Note: the PDK is modified. The flow below ran on ASAP7 with modified .lib files, in which the cells' delays, pin capacitances and power were randomly rescaled. The results are therefore not those of the original ASAP7. The other PDK files (.lef, .gds, wire RC) are unchanged.

### src/rtl/cam_stream_timing.sv
// Camera byte-bus capture, pixel packing and timing regeneration.
// Optional statistics (line_len/frame_lines) built when CAM_TIMING_STATS_EN is defined.
module cam_stream_timing #(
  parameter int DIN_W         = 8,
  parameter int BYTES_PER_PIX = 2,
  parameter int HSYNC_LEN     = 1,
  parameter int COL_W         = 11,
  parameter int ROW_W         = 10
) (
  input  logic                           pclk,
  input  logic                           reset,
  input  logic [DIN_W-1:0]               din,
  input  logic                           href,
  input  logic                           vsync,
  input  logic                           swap,
  output logic [DIN_W*BYTES_PER_PIX-1:0] pixel,
  output logic                           pixel_valid,
  output logic                           active_video,
  output logic                           hblank,
  output logic                           hsync,
  output logic                           vblank,
  output logic                           vsync_out,
  output logic [COL_W-1:0]               col,
  output logic [ROW_W-1:0]               row,
  output logic                           frag_err,
  output logic                           locked,
  output logic [COL_W-1:0]               line_len,
  output logic [ROW_W-1:0]               frame_lines
);

  localparam int PIX_W = DIN_W * BYTES_PER_PIX;
  localparam int CNT_W = (BYTES_PER_PIX > 1) ? $clog2(BYTES_PER_PIX) : 1;
  localparam logic [CNT_W-1:0] LAST = CNT_W'(BYTES_PER_PIX - 1);
  localparam logic [3:0] HS_LOAD = 4'(HSYNC_LEN);

  typedef enum logic [2:0] {
    S_UNLOCKED,
    S_LINE_WAIT,
    S_ACTIVE,
    S_HGAP,
    S_VBLANK
  } state_e;

  state_e state_q, state_d;

  logic [DIN_W-1:0] din_q, din_d;
  logic             href_q, href_d;
  logic             vsync_q, vsync_d;
  logic             vs_prev_q, vs_prev_d;

  logic [CNT_W-1:0] byte_cnt_q, byte_cnt_d;
  logic             swap_q, swap_d;
  logic [PIX_W-1:0] acc_q, acc_d;
  logic [PIX_W-1:0] pixel_q, pixel_d;
  logic             pv_q, pv_d;
  logic             av_q, av_d;
  logic             hb_q, hb_d;
  logic             vb_q, vb_d;
  logic             vso_q, vso_d;
  logic [3:0]       hs_cnt_q, hs_cnt_d;
  logic             hs_q, hs_d;
  logic [COL_W-1:0] col_q, col_d;
  logic [ROW_W-1:0] row_q, row_d;
  logic             frag_q, frag_d;
  logic             locked_q, locked_d;

  logic vs_rise, vs_fall;
  logic cap, line_end, line_start, frame_start, hs_start, lk;
  logic sw;
  int   lane;

  assign vs_rise = vsync_q & ~vs_prev_q;
  assign vs_fall = ~vsync_q & vs_prev_q;

  // Frame/line state tracking on stage-1 samples.
  always_comb begin
    state_d = state_q;
    unique case (state_q)
      S_UNLOCKED: if (vs_fall) state_d = S_LINE_WAIT;
      S_LINE_WAIT, S_HGAP: begin
        if (vs_rise)     state_d = S_VBLANK;
        else if (href_q) state_d = S_ACTIVE;
      end
      S_ACTIVE: begin
        if (vs_rise)      state_d = S_VBLANK;
        else if (!href_q) state_d = S_HGAP;
      end
      S_VBLANK: if (vs_fall) state_d = S_LINE_WAIT;
      default: state_d = S_UNLOCKED;
    endcase
  end

  assign cap         = (state_d == S_ACTIVE);
  assign line_start  = cap && (state_q != S_ACTIVE);
  assign line_end    = (state_q == S_ACTIVE) && (state_d != S_ACTIVE);
  assign hs_start    = (state_q == S_ACTIVE) && (state_d == S_HGAP);
  assign frame_start = (state_d == S_LINE_WAIT) &&
                       (state_q == S_UNLOCKED || state_q == S_VBLANK);
  assign lk          = (state_d != S_UNLOCKED);

  // Byte packing, counters and aligned timing outputs.
  always_comb begin
    din_d      = din;
    href_d     = href;
    vsync_d    = vsync;
    vs_prev_d  = vsync_q;
    byte_cnt_d = byte_cnt_q;
    swap_d     = swap_q;
    acc_d      = acc_q;
    pixel_d    = pixel_q;
    pv_d       = 1'b0;
    frag_d     = 1'b0;
    col_d      = col_q;
    row_d      = row_q;
    hs_cnt_d   = hs_cnt_q;
    sw         = swap_q;
    lane       = 0;

    if (cap) begin
      if (byte_cnt_q == '0) begin
        sw     = swap;
        swap_d = swap;
      end
      lane = sw ? int'(byte_cnt_q)
                : BYTES_PER_PIX - 1 - int'(byte_cnt_q);
      for (int i = 0; i < BYTES_PER_PIX; i++) begin
        if (i == lane) acc_d[i*DIN_W +: DIN_W] = din_q;
      end
      if (byte_cnt_q == LAST) begin
        pixel_d    = acc_d;
        pv_d       = 1'b1;
        byte_cnt_d = '0;
      end else begin
        byte_cnt_d = byte_cnt_q + 1'b1;
      end
    end else if (line_end) begin
      frag_d     = (byte_cnt_q != '0);
      byte_cnt_d = '0;
    end

    if (line_start)
      col_d = '0;
    else if (pv_q && col_q != {COL_W{1'b1}})
      col_d = col_q + 1'b1;

    if (frame_start)
      row_d = '0;
    else if (line_end && row_q != {ROW_W{1'b1}})
      row_d = row_q + 1'b1;

    if (hs_start)
      hs_cnt_d = HS_LOAD;
    else if (hs_cnt_q != '0)
      hs_cnt_d = hs_cnt_q - 1'b1;
    hs_d = (hs_cnt_q != '0);

    av_d     = cap;
    hb_d     = lk && !vsync_q && !cap;
    vb_d     = lk && vsync_q;
    vso_d    = lk && vsync_q;
    locked_d = locked_q | lk;
  end

  // State and pipeline registers.
  always_ff @(posedge pclk) begin
    if (reset) begin
      state_q    <= S_UNLOCKED;
      din_q      <= '0;
      href_q     <= 1'b0;
      vsync_q    <= 1'b0;
      vs_prev_q  <= 1'b0;
      byte_cnt_q <= '0;
      swap_q     <= 1'b0;
      acc_q      <= '0;
      pixel_q    <= '0;
      pv_q       <= 1'b0;
      av_q       <= 1'b0;
      hb_q       <= 1'b0;
      vb_q       <= 1'b0;
      vso_q      <= 1'b0;
      hs_cnt_q   <= '0;
      hs_q       <= 1'b0;
      col_q      <= '0;
      row_q      <= '0;
      frag_q     <= 1'b0;
      locked_q   <= 1'b0;
    end else begin
      state_q    <= state_d;
      din_q      <= din_d;
      href_q     <= href_d;
      vsync_q    <= vsync_d;
      vs_prev_q  <= vs_prev_d;
      byte_cnt_q <= byte_cnt_d;
      swap_q     <= swap_d;
      acc_q      <= acc_d;
      pixel_q    <= pixel_d;
      pv_q       <= pv_d;
      av_q       <= av_d;
      hb_q       <= hb_d;
      vb_q       <= vb_d;
      vso_q      <= vso_d;
      hs_cnt_q   <= hs_cnt_d;
      hs_q       <= hs_d;
      col_q      <= col_d;
      row_q      <= row_d;
      frag_q     <= frag_d;
      locked_q   <= locked_d;
    end
  end

  assign pixel        = pixel_q;
  assign pixel_valid  = pv_q;
  assign active_video = av_q;
  assign hblank       = hb_q;
  assign hsync        = hs_q;
  assign vblank       = vb_q;
  assign vsync_out    = vso_q;
  assign col          = col_q;
  assign row          = row_q;
  assign frag_err     = frag_q;
  assign locked       = locked_q;

`ifdef CAM_TIMING_STATS_EN
  logic [COL_W-1:0] line_len_q, line_len_d;
  logic [ROW_W-1:0] frame_lines_q, frame_lines_d;
  logic             frame_end;

  assign frame_end = (state_d == S_VBLANK) && (state_q != S_VBLANK);

  // Latch pixel count per line and line count per frame.
  always_comb begin
    line_len_d    = line_len_q;
    frame_lines_d = frame_lines_q;
    if (line_end)  line_len_d    = col_d;
    if (frame_end) frame_lines_d = row_d;
  end

  // Statistics registers.
  always_ff @(posedge pclk) begin
    if (reset) begin
      line_len_q    <= '0;
      frame_lines_q <= '0;
    end else begin
      line_len_q    <= line_len_d;
      frame_lines_q <= frame_lines_d;
    end
  end

  assign line_len    = line_len_q;
  assign frame_lines = frame_lines_q;
`else
  assign line_len    = '0;
  assign frame_lines = '0;
`endif

endmodule

### config.mk
export PLATFORM = asap7
export DESIGN_NAME = cam_stream_timing
export DESIGN_NICKNAME = d
export VERILOG_FILES = /design/src/rtl/cam_stream_timing.sv
export SDC_FILE = /design/constraint.sdc
export NUM_CORES = 1
export LEC_CHECK = 0
export BC_NLDM_LIB_FILES = /design/modified/asap7sc7p5t_AO_RVT_FF_nldm_211120.lib /design/modified/asap7sc7p5t_INVBUF_RVT_FF_nldm_220122.lib /design/modified/asap7sc7p5t_OA_RVT_FF_nldm_211120.lib /design/modified/asap7sc7p5t_SIMPLE_RVT_FF_nldm_211120.lib /design/modified/asap7sc7p5t_SEQ_RVT_FF_nldm_220123.lib
export BUFFER_PORTS_ARGS = -buffer_cell BUFx3_ASAP7_75t_R
export CORE_MARGIN = 1
export CORE_UTILIZATION = 51
export CORNER = BC
export DETAILED_ROUTE_END_ITERATION = 7
export GPL_TIMING_DRIVEN = 0
export PLACE_DENSITY = 0.87
export SLEW_MARGIN = 20
export SYNTH_ARGS = -nofsm -noshare
export SYNTH_HDL_FRONTEND = slang
export SYNTH_SLANG_ARGS = --single-unit
### constraint.sdc
# times in ps, capacitances in fF
create_clock -name pclk -period 160 [get_ports pclk]
set_clock_uncertainty 10 [all_clocks]
set_input_delay 8 -clock pclk [delete_from_list [all_inputs] [get_ports pclk]]
set_output_delay 8 -clock pclk [all_outputs]
set_load 5 [all_outputs]
### asap7_excerpts/config.mk
# Some lines of asap7/config.mk
# The design's config.mk overrides what is set with ?=.
export DONT_USE_CELLS          = *x1p*_ASAP7* *xp*_ASAP7*
export DONT_USE_CELLS          += SDF* ICG*
export PLACE_DENSITY ?= 0.60
export MIN_ROUTING_LAYER       ?= M2
export MIN_CLK_ROUTING_LAYER   ?= M4
export MAX_ROUTING_LAYER       ?= M7
### asap7_excerpts/tech.lef
# Some lines of asap7/lef/asap7_tech_1x_201209.lef
LAYER M2
  TYPE ROUTING ;
  DIRECTION HORIZONTAL ;
  WIDTH 0.018 ;
  PITCH 0.045 0.036 ;
END M2
LAYER M3
  TYPE ROUTING ;
  DIRECTION VERTICAL ;
  PITCH 0.036 ;
  WIDTH 0.018 ;
END M3
LAYER M4
  TYPE ROUTING ;
  DIRECTION HORIZONTAL ;
  PITCH 0.048 ;
  WIDTH 0.024 ;
END M4
LAYER M5
  TYPE ROUTING ;
  DIRECTION VERTICAL ;
  PITCH 0.048 ;
  WIDTH 0.024 ;
END M5
LAYER M6
  TYPE ROUTING ;
  DIRECTION HORIZONTAL ;
  PITCH 0.064 ;
  WIDTH 0.032 ;
END M6
LAYER M7
  TYPE ROUTING ;
  DIRECTION VERTICAL ;
  PITCH 0.064 ;
  WIDTH 0.032 ;
  TYPE ROUTING ;
  DIRECTION VERTICAL ;
END M7
# Some lines of asap7/lef/asap7sc7p5t_28_R_1x_220121a.lef
SITE asap7sc7p5t
  CLASS CORE ;
  SIZE 0.054 BY 0.270 ;
END asap7sc7p5t
### asap7_excerpts/setRC.tcl
# Some lines of asap7/setRC.tcl
# kohm/um and fF/um, for estimates until the routed wires are extracted.
set_layer_rc -layer M2 -resistance 4.62311E-02 -capacitance 1.84542E-01
set_layer_rc -layer M3 -resistance 3.63251E-02 -capacitance 1.53955E-01
set_layer_rc -layer M4 -resistance 2.03083E-02 -capacitance 1.89434E-01
set_layer_rc -layer M5 -resistance 1.93005E-02 -capacitance 1.71593E-01
set_layer_rc -layer M6 -resistance 1.18619E-02 -capacitance 1.76146E-01
set_layer_rc -layer M7 -resistance 1.25311E-02 -capacitance 1.47030E-01
set_wire_rc -signal -resistance 3.23151E-02 -capacitance 1.73323E-01
set_wire_rc -clock -resistance 5.13971E-02 -capacitance 1.44549E-01
### asap7_excerpts/modified/cells.lib
/* modified .lib (not the original values) */
/* Excerpt of the modified library that the flow read. It holds, for a selection of cell families,
   the type with the most total area after synthesis of the first run. It also covers part of the
   worst setup path after layout of the first run. Some of that path's arcs have their delay table,
   with only the index points near the path's slews and loads. The other tables are samples, cut to
   their first index points. Units and nominal conditions, the same in each file, are given once.
   Other cells, attributes and tables are omitted. */
/* /design/modified/asap7sc7p5t_AO_RVT_FF_nldm_211120.lib (modified) */
library (asap7sc7p5t_AO_RVT_FF_nldm_211120) {
  delay_model : table_lookup;
  capacitive_load_unit (1,ff);
  leakage_power_unit : "1pW";
  time_unit : "1ps";
  voltage_unit : "1V";
  nom_voltage : 0.77;
  lu_table_template (delay_template_7x7_x1) {
    variable_1 : input_net_transition;
    variable_2 : total_output_net_capacitance;
  }
  cell (AOI211x1_ASAP7_75t_R) {
    area : 0.17496;
    leakage_power () {
      value : 35.5733;
    }
    pin (Y) {
      direction : output;
      function : "(!A1 * !B * !C) + (!A2 * !B * !C)";
      timing () {
        related_pin : "A1";
        timing_sense : negative_unate;
        timing_type : combinational;
        cell_rise (delay_template_7x7_x1) {
          index_1 ("5, 10, 20");
          index_2 ("0.72, 1.44");
          values ( \
            "6.73865, 8.66747", \
            "7.47418, 9.41185", \
            "8.5596, 10.6389" \
          );
        }
      }
    }
    pin (A1) {
      direction : input;
      capacitance : 0.723458;
    }
    pin (A2) {
      direction : input;
      capacitance : 0.78763;
    }
    pin (B) {
      direction : input;
      capacitance : 0.770308;
    }
    pin (C) {
      direction : input;
      capacitance : 0.837147;
    }
  }
}
/* /design/modified/asap7sc7p5t_INVBUF_RVT_FF_nldm_220122.lib (modified) */
library (asap7sc7p5t_INVBUF_RVT_FF_nldm_211120) {
  lu_table_template (delay_template_7x7_x1) {
    variable_1 : input_net_transition;
    variable_2 : total_output_net_capacitance;
  }
  power_lut_template (power_template_7x7_x1) {
    variable_1 : input_transition_time;
    variable_2 : total_output_net_capacitance;
  }
  cell (BUFx2_ASAP7_75t_R) {
    area : 0.0729;
    leakage_power () {
      value : 58.2757;
    }
    pin (Y) {
      direction : output;
      function : "A";
      internal_power () {
        related_pin : "A";
        rise_power (power_template_7x7_x1) {
          index_1 ("5, 10, 20");
          index_2 ("1.44, 2.88, 5.76");
          values ( \
            "0.232066, 0.242657, 0.253897", \
            "0.22512, 0.234341, 0.245042", \
            "0.219222, 0.225665, 0.231397" \
          );
        }
      }
    }
    pin (A) {
      direction : input;
      capacitance : 0.375077;
    }
  }
  cell (BUFx6f_ASAP7_75t_R) {
    area : 0.1458;
    pin (Y) {
      direction : output;
      function : "A";
      timing () {
        related_pin : "A";
        timing_sense : positive_unate;
        timing_type : combinational;
        cell_fall (delay_template_7x7_x1) {
          index_1 ("10, 20");
          index_2 ("2.88, 5.76");
          values ( \
            "8.68731, 9.73967", \
            "10.6864, 11.7551" \
          );
        }
      }
    }
    pin (A) {
      direction : input;
      capacitance : 0.866554;
    }
  }
  cell (INVx1_ASAP7_75t_R) {
    area : 0.04374;
    leakage_power () {
      value : 36.5301;
    }
    pin (Y) {
      direction : output;
      function : "!A";
      timing () {
        related_pin : "A";
        timing_sense : negative_unate;
        timing_type : combinational;
        cell_rise (delay_template_7x7_x1) {
          index_1 ("5, 10, 20");
          index_2 ("0.72, 1.44");
          values ( \
            "2.83143, 3.90805", \
            "3.63719, 4.82483", \
            "4.77749, 6.35503" \
          );
        }
      }
    }
    pin (A) {
      direction : input;
      capacitance : 0.64953;
    }
  }
}
/* /design/modified/asap7sc7p5t_OA_RVT_FF_nldm_211120.lib (modified) */
library (asap7sc7p5t_OA_RVT_FF_nldm_211120) {
  lu_table_template (delay_template_7x7_x1) {
    variable_1 : input_net_transition;
    variable_2 : total_output_net_capacitance;
  }
  power_lut_template (power_template_7x7_x1) {
    variable_1 : input_transition_time;
    variable_2 : total_output_net_capacitance;
  }
  cell (OA211x2_ASAP7_75t_R) {
    area : 0.11664;
    leakage_power () {
      value : 83.5012;
    }
    pin (Y) {
      direction : output;
      function : "(A1 * B * C) + (A2 * B * C)";
      internal_power () {
        related_pin : "C";
        when : "(!A1 * A2 * B)";
        rise_power (power_template_7x7_x1) {
          index_1 ("5, 10");
          index_2 ("1.44, 2.88");
          values ( \
            "0.273314, 0.280459", \
            "0.27078, 0.277683" \
          );
        }
      }
    }
    pin (A1) {
      direction : input;
      capacitance : 0.373405;
    }
    pin (A2) {
      direction : input;
      capacitance : 0.393589;
    }
    pin (B) {
      direction : input;
      capacitance : 0.301542;
    }
    pin (C) {
      direction : input;
      capacitance : 0.30861;
    }
  }
  cell (OA21x2_ASAP7_75t_R) {
    area : 0.10206;
    pin (Y) {
      direction : output;
      function : "(A1 * B) + (A2 * B)";
      timing () {
        related_pin : "A2";
        timing_sense : positive_unate;
        timing_type : combinational;
        cell_rise (delay_template_7x7_x1) {
          index_1 ("5, 10");
          index_2 ("1.44, 2.88");
          values ( \
            "15.2143, 17.7537", \
            "16.5926, 19.1316" \
          );
        }
      }
    }
    pin (A1) {
      direction : input;
      capacitance : 0.426666;
    }
    pin (A2) {
      direction : input;
      capacitance : 0.447458;
    }
    pin (B) {
      direction : input;
      capacitance : 0.439061;
    }
  }
}
/* /design/modified/asap7sc7p5t_SIMPLE_RVT_FF_nldm_211120.lib (modified) */
library (asap7sc7p5t_SIMPLE_RVT_FF_nldm_250407) {
  lu_table_template (delay_template_7x7) {
    variable_1 : input_net_transition;
    variable_2 : total_output_net_capacitance;
  }
  cell (AND2x2_ASAP7_75t_R) {
    area : 0.08748;
    cell_leakage_power : 95.959;
    leakage_power () {
      value : 95.959;
    }
    pin (Y) {
      direction : output;
      function : "(A * B)";
      timing () {
        related_pin : "A";
        timing_sense : positive_unate;
        timing_type : combinational;
        cell_rise (delay_template_7x7) {
          index_1 ("5, 10, 20");
          index_2 ("1.44, 2.88");
          values ( \
            "8.20949, 9.6152", \
            "8.75745, 10.1618", \
            "9.73538, 11.1472" \
          );
        }
      }
    }
    pin (A) {
      direction : input;
      capacitance : 0.407179;
    }
    pin (B) {
      direction : input;
      capacitance : 0.415448;
    }
  }
  cell (NAND2x1_ASAP7_75t_R) {
    area : 0.08748;
    cell_leakage_power : 81.0553;
    leakage_power () {
      value : 81.0553;
    }
    pin (Y) {
      direction : output;
      function : "(!A) + (!B)";
      timing () {
        related_pin : "A";
        timing_sense : negative_unate;
        timing_type : combinational;
        cell_rise (delay_template_7x7) {
          index_1 ("5, 10, 20");
          index_2 ("0.72, 1.44");
          values ( \
            "4.18767, 5.26889", \
            "5.07275, 6.16043", \
            "6.63892, 7.93309" \
          );
        }
      }
    }
    pin (A) {
      direction : input;
      capacitance : 0.852394;
    }
    pin (B) {
      direction : input;
      capacitance : 0.853634;
    }
  }
  cell (NOR2x1_ASAP7_75t_R) {
    area : 0.08748;
    cell_leakage_power : 54.13;
    leakage_power () {
      value : 54.13;
    }
    pin (Y) {
      direction : output;
      function : "(!A * !B)";
      timing () {
        related_pin : "B";
        timing_sense : negative_unate;
        timing_type : combinational;
        cell_rise (delay_template_7x7) {
          index_1 ("5, 10, 20");
          index_2 ("0.72, 1.44");
          values ( \
            "4.77843, 6.3483", \
            "5.8806, 7.54408", \
            "7.295, 9.522" \
          );
        }
      }
    }
    pin (A) {
      direction : input;
      capacitance : 0.99139;
    }
    pin (B) {
      direction : input;
      capacitance : 1.00481;
    }
  }
  cell (OR3x1_ASAP7_75t_R) {
    area : 0.08748;
    cell_leakage_power : 56.7892;
    leakage_power () {
      value : 56.7892;
    }
    pin (Y) {
      direction : output;
      function : "(A) + (B) + (C)";
    }
    pin (A) {
      direction : input;
      capacitance : 0.634084;
    }
    pin (B) {
      direction : input;
      capacitance : 0.594791;
    }
    pin (C) {
      direction : input;
      capacitance : 0.62688;
    }
  }
  cell (OR4x1_ASAP7_75t_R) {
    area : 0.10206;
    pin (Y) {
      direction : output;
      function : "(A) + (B) + (C) + (D)";
      timing () {
        related_pin : "B";
        timing_sense : positive_unate;
        timing_type : combinational;
        cell_fall (delay_template_7x7) {
          index_1 ("10, 20");
          index_2 ("1.44, 2.88");
          values ( \
            "23.1515, 27.1003", \
            "24.9434, 28.8941" \
          );
        }
      }
    }
    pin (A) {
      direction : input;
      capacitance : 0.637222;
    }
    pin (B) {
      direction : input;
      capacitance : 0.595236;
    }
    pin (C) {
      direction : input;
      capacitance : 0.593964;
    }
    pin (D) {
      direction : input;
      capacitance : 0.61153;
    }
  }
  cell (TIELOx1_ASAP7_75t_R) {
    area : 0.04374;
    cell_leakage_power : 1.13366;
    leakage_power () {
      value : 1.13366;
    }
    pin (L) {
      direction : output;
      function : "0";
    }
  }
  cell (XNOR2x2_ASAP7_75t_R) {
    area : 0.16038;
    cell_leakage_power : 174.432;
    leakage_power () {
      value : 174.432;
    }
    pin (Y) {
      direction : output;
      function : "(A * B) + (!A * !B)";
      timing () {
        related_pin : "A";
        timing_sense : non_unate;
        timing_type : combinational;
        cell_rise (delay_template_7x7) {
          index_1 ("5, 10");
          index_2 ("1.44, 2.88, 5.76");
          values ( \
            "10.7824, 11.9614, 14.0782", \
            "11.3832, 12.565, 14.6797" \
          );
        }
      }
    }
    pin (A) {
      direction : input;
      capacitance : 0.887437;
    }
    pin (B) {
      direction : input;
      capacitance : 0.831759;
    }
  }
}
/* /design/modified/asap7sc7p5t_SEQ_RVT_FF_nldm_220123.lib (modified) */
library (asap7sc7p5t_SEQ_RVT_FF_nldm_220123) {
  lu_table_template (delay_template_7x7) {
    variable_1 : input_net_transition;
    variable_2 : total_output_net_capacitance;
  }
  power_lut_template (passive_power_template_7x1) {
    variable_1 : input_transition_time;
  }
  cell (DFFHQNx1_ASAP7_75t_R) {
    area : 0.2916;
    leakage_power () {
      value : 128.093;
    }
    pin (QN) {
      direction : output;
      function : "IQN";
      timing () {
        related_pin : "CLK";
        timing_sense : non_unate;
        timing_type : rising_edge;
        cell_fall (delay_template_7x7) {
          index_1 ("5, 10, 20");
          index_2 ("0.72, 1.44, 2.88");
          values ( \
            "30.2877, 33.6417, 39.0716", \
            "31.7212, 35.0781, 40.5093", \
            "34.2733, 37.6311, 43.0566" \
          );
        }
      }
    }
    pin (CLK) {
      direction : input;
      capacitance : 0.50635;
      internal_power () {
        when : "(!D * !QN)";
        fall_power (passive_power_template_7x1) {
          index_1 ("5, 10, 20");
          values ( \
            "0.978117, 0.970222, 0.963195" \
          );
        }
      }
    }
    pin (D) {
      direction : input;
      capacitance : 0.602709;
    }
    ff (IQN,IQNN) {
      clocked_on : "CLK";
      next_state : "!D";
    }
  }
}
Results with the modified .lib:
# Yosys cells after proc, flatten, opt, wreduce, memory -nomap -nowiden

Cells that the tools add are included.

Register bits after elaboration: 80
Bits of input ports: 13

$add $sub $neg: 5
Equal/unequal tests: 12
Multiplexer cells: 17
Bitwise logic cells: 7
Reduce and logical (&&, ||, !) cells: 26

Operators by type and width:

| operator              | number |
|---|---|
| $eq 2x32->1 const A   | 1 |
| $logic_not 32->1      | 1 |
| $mux 32               | 1 |
| $mux 8                | 2 |
| $mux 3                | 5 |
| $eq 3x2->1 const B    | 4 |
| $reduce_or 2->1       | 6 |
| $add 11x1->11 const B | 1 |
| $ne 11x11->1 const B  | 1 |
| $add 10x1->10 const B | 1 |
| $ne 10x10->1 const B  | 1 |
| $logic_and 1x1->1     | 9 |
| $pmux 3 s3            | 1 |
| $mux 1                | 8 |
| $eq 3x1->1 const B    | 2 |
| $ne 3x2->1 const B    | 2 |
| $not 1->1             | 4 |
| $reduce_bool 2->1     | 2 |
| $reduce_bool 4->1     | 1 |
| $sub 4x1->4 const B   | 1 |
| $eq 3x3->1 const B    | 1 |
| $logic_not 3->1       | 1 |
| $reduce_bool 3->1     | 1 |
| $reduce_or 3->1       | 1 |
| other kinds (7)       | 9 |

# Longest topological paths before layout

Gate-level depths: netlist of the first run.

Word-level depth: 9
Gate-level depth with buffers: 8
Depth with buffers taken out: 5

# Least setup slack after synthesis of the first run

Ideal clock, no wire load.

Kind: register -> register
From: reg col_q[2] (netlist: col[2])
To: reg col_q[10] (netlist: col[10])
Setup time: 14.2 ps
Arrival: 147.5 ps
Required time: 135.8 ps
Path slack: -11.6 ps
Stages on the path, launching flop included: 6
Clock period less this slack: 171.6 ps
Cells stage by stage: DFFHQNx1 -> OR5x1 -> OR4x1 -> OR3x1 -> NOR2x1 -> OA21x2

Cells in the longest elaborated chain, start to end: 2
Elaborated cells on any way between the ends: 3

RTL lines:

| what                                                  | line | source |
|---|---|---|
| start, declared                                       | 62   | `logic [COL_W-1:0] col_q, col_d;` |
| start signal, assigned                                | 204  | `col_q <= col_d;` |
| branches (longest 2 deep; another with $add 11x1->11) | n/a  |  |

Several ways; the timed one is not identified.
A chain may end at the register's enable or synchronous reset.

# Worst setup path after layout of the first run

From: reg col_q[1] (netlist: col[1])
To: reg col_q[10] (netlist: col[10])

Same word-level chain as after synthesis.

# The excerpt's cells in the synthesized netlist of the first run

Instances and area:

| cell                          | number | area (um^2) |
|---|---|---|
| DFFHQNx1                      | 80     | 23.328 |
| BUFx2                         | 69     | 5.030 |
| OA211x2                       | 32     | 3.732 |
| NAND2x1                       | 41     | 3.587 |
| AOI211x1                      | 16     | 2.799 |
| INVx1                         | 63     | 2.756 |
| AND2x2                        | 25     | 2.187 |
| OR3x1                         | 13     | 1.137 |
| OA21x2                        | 8      | 0.816 |
| OR4x1                         | 8      | 0.816 |
| NOR2x1                        | 8      | 0.700 |
| XNOR2x2                       | 4      | 0.642 |
| BUFx6f                        | 2      | 0.292 |
| TIELOx1                       | 1      | 0.044 |
| types not in the excerpt (12) | 64     | 6.984 |
| all cells                     | 434    | 54.850 |

# Slew, load and delay along the final worst setup path of the first run

With extracted wires. A load is pins plus wire; the timer also models wire resistance, so a delay can differ from the table's value at that load.

Kind: register -> register
Clock arrival at the launching flip-flop: 27.7 ps

Arc by arc:

| cell     | arc       | transitions  | input wire delay (ps) | input transition (ps) | load capacitance (fF) | arc delay (ps) | output arrival (ps) |
|---|---|---|---|---|---|---|---|
| DFFHQNx1 | CLK to QN | rise to fall | 0.0                   | 18.5                  | 1.00                  | 35.2           | 62.9 |
| BUFx6f   | A to Y    | fall to fall | 0.1                   | 13.6                  | 4.21                  | 9.8            | 72.8 |
| OR5x1    | C to Y    | fall to fall | 0.2                   | 4.8                   | 1.75                  | 28.5           | 101.5 |
| OR4x1    | B to Y    | fall to fall | 0.2                   | 14.5                  | 1.78                  | 24.8           | 126.5 |
| OR3x1    | B to Y    | fall to fall | 0.2                   | 13.2                  | 2.40                  | 22.1           | 148.8 |
| NOR2x1   | B to Y    | fall to rise | 0.2                   | 14.5                  | 0.52                  | 6.0            | 154.9 |
| OA21x2   | A2 to Y   | rise to rise | 0.0                   | 7.3                   | 0.79                  | 14.7           | 169.7 |

Arrival: 169.7 ps
Required time: 170.2 ps
Path slack: 0.4 ps

Results with the modified .lib:
==> results of run 1 <==
[tightest hold or removal path, stage by stage]
cell	delay [ps]
BUFx2	7
BUFx3	7
OA211x2	20
BUFx2	8
[state kept, by name (all words and copies together), names as in the netlist]
name          flops
pixel_valid       1
frag_err          1
locked            1
state_q           3
row              10
vs_prev_d         1
href_q            1
acc_q            16
vsync_out         1
vs_prev_q         1
byte_cnt_q        1
hs_cnt_q          4
hsync             1
active_video      1
hblank            1
din_q             8
pixel            16
col              11
swap_q            1
[power by group]
group	internal [mW]	switching, mW	leakage, nW	total (mW)
logic	0.0817	0.0724	25.6	0.154
registers	1.02	0.00486	11.2	1.02
clock network	0.167	0.255	0.773	0.422
[timing repair]
action	4_1_cts	5_1_grt
endpoints found under the setup margin	15	14
pin swaps	3	6
setup buffers	5	1
endpoints found under the hold margin	41	2
hold buffers	54	1
gates resized for setup	1	3
[final cells by class]
class / instances / area [sq um] / area share, %
Inverter: 63 / 2.756 / 3.982
Timing Repair Buffer: 118 / 9.871 / 14.26
Multi-Input combinational cell: 218 / 23.37 / 33.78
Sequential cell: 80 / 23.33 / 33.71
Clock buffer: 11 / 1.006 / 1.454
Tie cell: 21 / 0.9185 / 1.327
Clock inverter: 5 / 0.3791 / 0.5478
Buffer: 70 / 5.351 / 7.733
Tap cell: 76 / 2.216 / 3.203
[Yosys cell counts]
cell type / instances
INVx1: 63
TIELOx1: 1
AND4x1: 1
AO32x1: 1
AOI21x1: 7
OAI22x1: 1
AND3x1: 15
XNOR2x2: 4
AND2x2: 25
AO21x1: 6
BUFx2: 69
OA21x2: 8
OR2x2: 10
NAND2x1: 41
NOR2x1: 8
OAI21x1: 8
OR5x1: 7
OA211x2: 32
OR3x1: 13
BUFx6f: 2
AOI221x1: 3
BUFx3: 1
DFFHQNx1: 80
OR4x1: 8
AOI211x1: 16
NOR3x1: 4
[layer usage]
layer | share of wire [%] | GRT usage [%] | vias to the layer above
M7 | 0 | 0 | -
M5 | 3.4 | 2.667 | 0
M1 | - | - | 1652
M6 | 0 | 0 | 0
M3 | 48 | 16.09 | 191
M4 | 11 | 2.947 | 38
M2 | 38 | 17.60 | 2023
[worst max-delay path by stage]
stage / cells after the start / slack [ps] / to / from
floorplan: 5 / -9 / col[10] / col[2]
global placement: 5 / -15 / col[10] / col[2]
detailed placement: 5 / -17 / col[8] / col[2]
CTS: 6 / -3 / col[8] / col[0]
global route: 6 / -2 / col[10] / col[1]
finish: 6 / 0.4 / col[10] / col[1]
[logic make-up (layout without fill, tap and decap cells)]
| group | after synthesis | in the layout | synth area share, % |
|---|---|---|---|
| other | 1 | 21 | 0.07974 |
| buffers and inverters | 135 | 267 | 14.89 |
| flip-flops | 80 | 80 | 42.53 |
| AND/OR/NAND/NOR | 132 | 132 | 22.20 |
| AO/OA/AOI/OAI | 82 | 82 | 19.14 |
| XOR/XNOR | 4 | 4 | 1.170 |
==> impl_metrics.toml, run 1 <==
[status]
status = "complete, no violations"

[yosys]
netlist.top_cell.by_area = "DFFHQNx1"
ys_ff_latch = 80
netlist_instances = 434
synth_area_leaders = "DFFHQNx1 (43%), BUFx2 (9.2%), OA211x2 (6.8%)"
synthesis.area_sq_um = 54.85
synth_top_area_share_pct = 42.53
yosys_warnings = 1
yosysUniqueCellTypes = 26
ys_seq_area_share_pct = 42.53
syn_area_per_cell_sq_um = 0.1264

[setup_path]
end_kind = "register"
path_buf_inv = 1
r2r_end = "col[10]"
slowest_stage = "DFFHQNx1"
r2r_cells = 6
cp.required_ps = 170
r2r_slack_ps = 0.4
cp-start-kind = "register"
crit_chain = "BUFx6f -> OR5x1 -> OR4x1 -> OR3x1 -> NOR2x1 -> OA21x2"
r2r-start = "col[1]"
max_stage_delay_ps = 35
worst-path-max-fanout = 6
cp_data_arrival_time_ps = 170
critPathKind = "register to register"
path_delay_family = "simple AND/OR/NAND/NOR gates"

[final_layout]
final_cell_mix = "BUFx2 (127), DFFHQNx1 (80), INVx1 (63)"
fill_cells = 512
nets = 594
layout.cells.non_filler = 662
syn_to_final_growth_pct = 26.16
layout-drive-gt1-share_pct = 48.29
final_common_cell = "BUFx2"
finish.utilization_pct = 65.39
diodes = 0
finalInstanceArea_sq_um = 69.20

[power_and_ir_drop]
p_leak_nw = 37.55
irDropWorstVdd_mv = 9.214
power-per-cell-area_nw_per_um2 = 23130
totalPowerFinal_mw = 1.600

[drt]
drc_errors = 0
drtIter0Drc = 55
wl_m2_microns = 370
routed_wl_microns = 984
wl_m4_microns = 106
drt.antenna.violating_nets = 0
routed-via-count = 3904
wl_per_cell_microns = 1.486
drtPass1Iterations = 4
wl_m3_microns = 473
via_per_inst = 5.897

[sta]
worstMarginPinSlew_ps = 35.39
worst_slack_ps = 0.4256
max_freq_ghz = 6.267
tns_ps = 0
slew_viol_final = 0
rsz0062_at_grt = "true"
hold-worst-slack_ps = 1.797
hold_viol_final = 0
setup_viol = 0
relSlewSlack_pct = 88.94
finalCriticalPeriod_ps = 159.6
fin_crit_sh_pct = 99.73

[global_route]
grt_usage_pct = 8.034
grt_pass1_vias = 3798
grt_overflow = 0
grt_first_pass_wirelength_microns = 1633
grt_max_degree = 14

[clock_network]
tritoncts = "done"
htree_levels = 3
path_clk_slew_ps = 19
clkSinkCount = 80
cts_buffer_depth = 2
clk_latency_ps = 28
numCtsBuffers = 9
root_buffer = "BUFx2"

[min_path]
hold-path-cell-count = 4
min_to = "swap_q"
hp-class = "input port to register"
hp-start = "swap"

[floorplanning]
die-area_sq_um = 153.0
start_util_pct = 51.83
core-area_sq_um = 105.8
pin_count = 79
die_w_microns = 12.37
rows = 38
dieHeight_microns = 12.37

[place]
dpl_cell_area_sq_um = 63.01
io_buffers = 57
pre_cts_slack_ps = -16.86
place_congestion = 0.5250
hpwl_microns = 700.6
dp.cells = 587

[job]
maxCapViolations = 0
Note: power is estimated with default switching activity, not from simulation.
==> run 2: changes to the inputs <==
CORE_MARGIN = 1.5   (was 1)
Results with the modified .lib:
==> run 2 against run 1 <==
Against the previous run: the run now ends with setup timing unresolved; first-iteration DRC count is 40% higher; hold slack better by 3.2 ps; register-to-register slack hardly changed; setup slack worse by 0.85 ps; critical endpoint unchanged; largest power group unchanged.
==> impl_metrics.toml, run 2 (same netlist as run 1, synthesis figures left out) <==
[status]
status = "finished with violations"
violations = "setup timing"

[job]
maxCapViolations = 0

[drt]
routed_wl_microns = 1065
drc_errors = 0
drtPass1Iterations = 2
drt.antenna.violating_nets = 0
wl_per_cell_microns = 1.594
via_per_inst = 5.940
routed-via-count = 3968
drtIter0Drc = 77

[final_layout]
finalInstanceArea_sq_um = 70.61
finish.utilization_pct = 68.53
syn_to_final_growth_pct = 28.73
final_common_cell = "BUFx2"
nets = 602
layout-drive-gt1-share_pct = 48.99
final_cell_mix = "BUFx2 (128), DFFHQNx1 (80), INVx1 (63)"
diodes = 0

[setup_path]
cp-start-kind = "register"
critPathKind = "register to register"
end_kind = "register"
r2r_cells = 6
cp.required_ps = 172
r2r_slack_ps = -0.4
r2r_end = "col[10]"
cp_data_arrival_time_ps = 173
worst-path-max-fanout = 5
r2r-start = "col[3]"

[clock_network]
htree_levels = 3
tritoncts = "done"
cts_buffer_depth = 2
path_clk_slew_ps = 20
clkSinkCount = 80
clk_latency_ps = 29
numCtsBuffers = 9
root_buffer = "BUFx2"

[min_path]
hold-path-cell-count = 7
hp-class = "input port to register"
hp-start = "din[4]"
min_to = "din_q[4]"

[sta]
worst_slack_ps = -0.4231
rsz0062_at_grt = "true"
setup_viol = 1
hold-worst-slack_ps = 5.034
tns_ps = -0.4231
finalCriticalPeriod_ps = 160.4
max_freq_ghz = 6.234
slew_viol_final = 0
worstMarginPinSlew_ps = 35.89
relSlewSlack_pct = 88.78
fin_crit_sh_pct = 100.3
hold_viol_final = 0

[global_route]
grt_overflow = 0
grt_usage_pct = 7.406
grt_first_pass_wirelength_microns = 1772
grt_pass1_vias = 3903
grt_max_degree = 15

[place]
dpl_cell_area_sq_um = 62.96
io_buffers = 57
place_congestion = 0.5218
hpwl_microns = 743.3

[floorplanning]
start_util_pct = 53.23
die-area_sq_um = 178.8
dieHeight_microns = 13.37
pin_count = 79
rows = 37
die_w_microns = 13.37
core-area_sq_um = 103.0

[power_and_ir_drop]
power-per-cell-area_nw_per_um2 = 23220
irDropWorstVdd_mv = 7.422
p_leak_nw = 39.15
totalPowerFinal_mw = 1.640
[run 2: changes by cell type in the layout (fill, tap and decap cells not counted), sizes merged]
cell     before  now
INV          68   67
CKINVDC       0    1
BUF         199  207
[run 2: report_power, final]
part	internal [mW]	switching [mW]
logic	0.0828	0.0733
clock network	0.190	0.271
registers	1.02	0.00494
total	1.29	0.349
[run 2: how the worst max path moves through the flow]
| stage | to | start | slack (ps) | cells past startpoint |
|---|---|---|---|---|
| detailed placement | col[10] | col[2] | -16 | 5 |
| finish | col[10] | col[3] | -0.4 | 6 |
| global route | col[10] | col[3] | -4 | 6 |
| global placement | col[10] | col[2] | -15 | 5 |
| floorplan | col[10] | col[2] | -9 | 5 |
| CTS | col[10] | col[3] | -2 | 6 |
[run 2: per-layer routing]
layer	vias to the layer above	global-route usage (%)	wire length, microns
M4	43	2.715	101
M1	1668	-	-
M2	2054	16.14	411
M5	0	2.426	34
M3	203	14.83	518
M6	0	0	0
M7	-	0	0
[run 2: per-stage QoR]
step | std cells | setup slack, ps
final | 668 | -0.4231
after global routing | 668 | -3.837
after CTS | 663 | -1.552
after detailed placement | 585 | -15.73
after global placement | 585 | -15.08
after floorplan | 454 | -9.035
[run 2: worst max-delay path, stage by stage (launching register included)]
cell and delay, ps:
DFFHQNx1 39, OR5x1 29, BUFx6f 9, OR4x1 23
OR3x1 22, NOR2x1 6, OA21x2 15
[run 2: timing repair]
| action | 4_1_cts | 5_1_grt |
|---|---|---|
| gates resized for setup | 1 | 3 |
| setup buffers | 8 | 5 |
| hold buffers | 56 | 0 |
| pin swaps | 5 | 5 |
| setup endpoints to repair | 15 | 19 |
| endpoints found under the hold margin | 48 | 0 |
[run 2: layout make-up]
type | count | area (sq um)
Fill cell | 489 | 32.43
Multi-Input combinational cell | 218 | 23.37
Sequential cell | 80 | 23.33
Timing Repair Buffer | 126 | 10.96
Buffer | 70 | 5.351
Inverter | 63 | 2.756
Tap cell | 74 | 2.158
Clock buffer | 11 | 1.094
Tie cell | 21 | 0.9185
Clock inverter | 5 | 0.6707
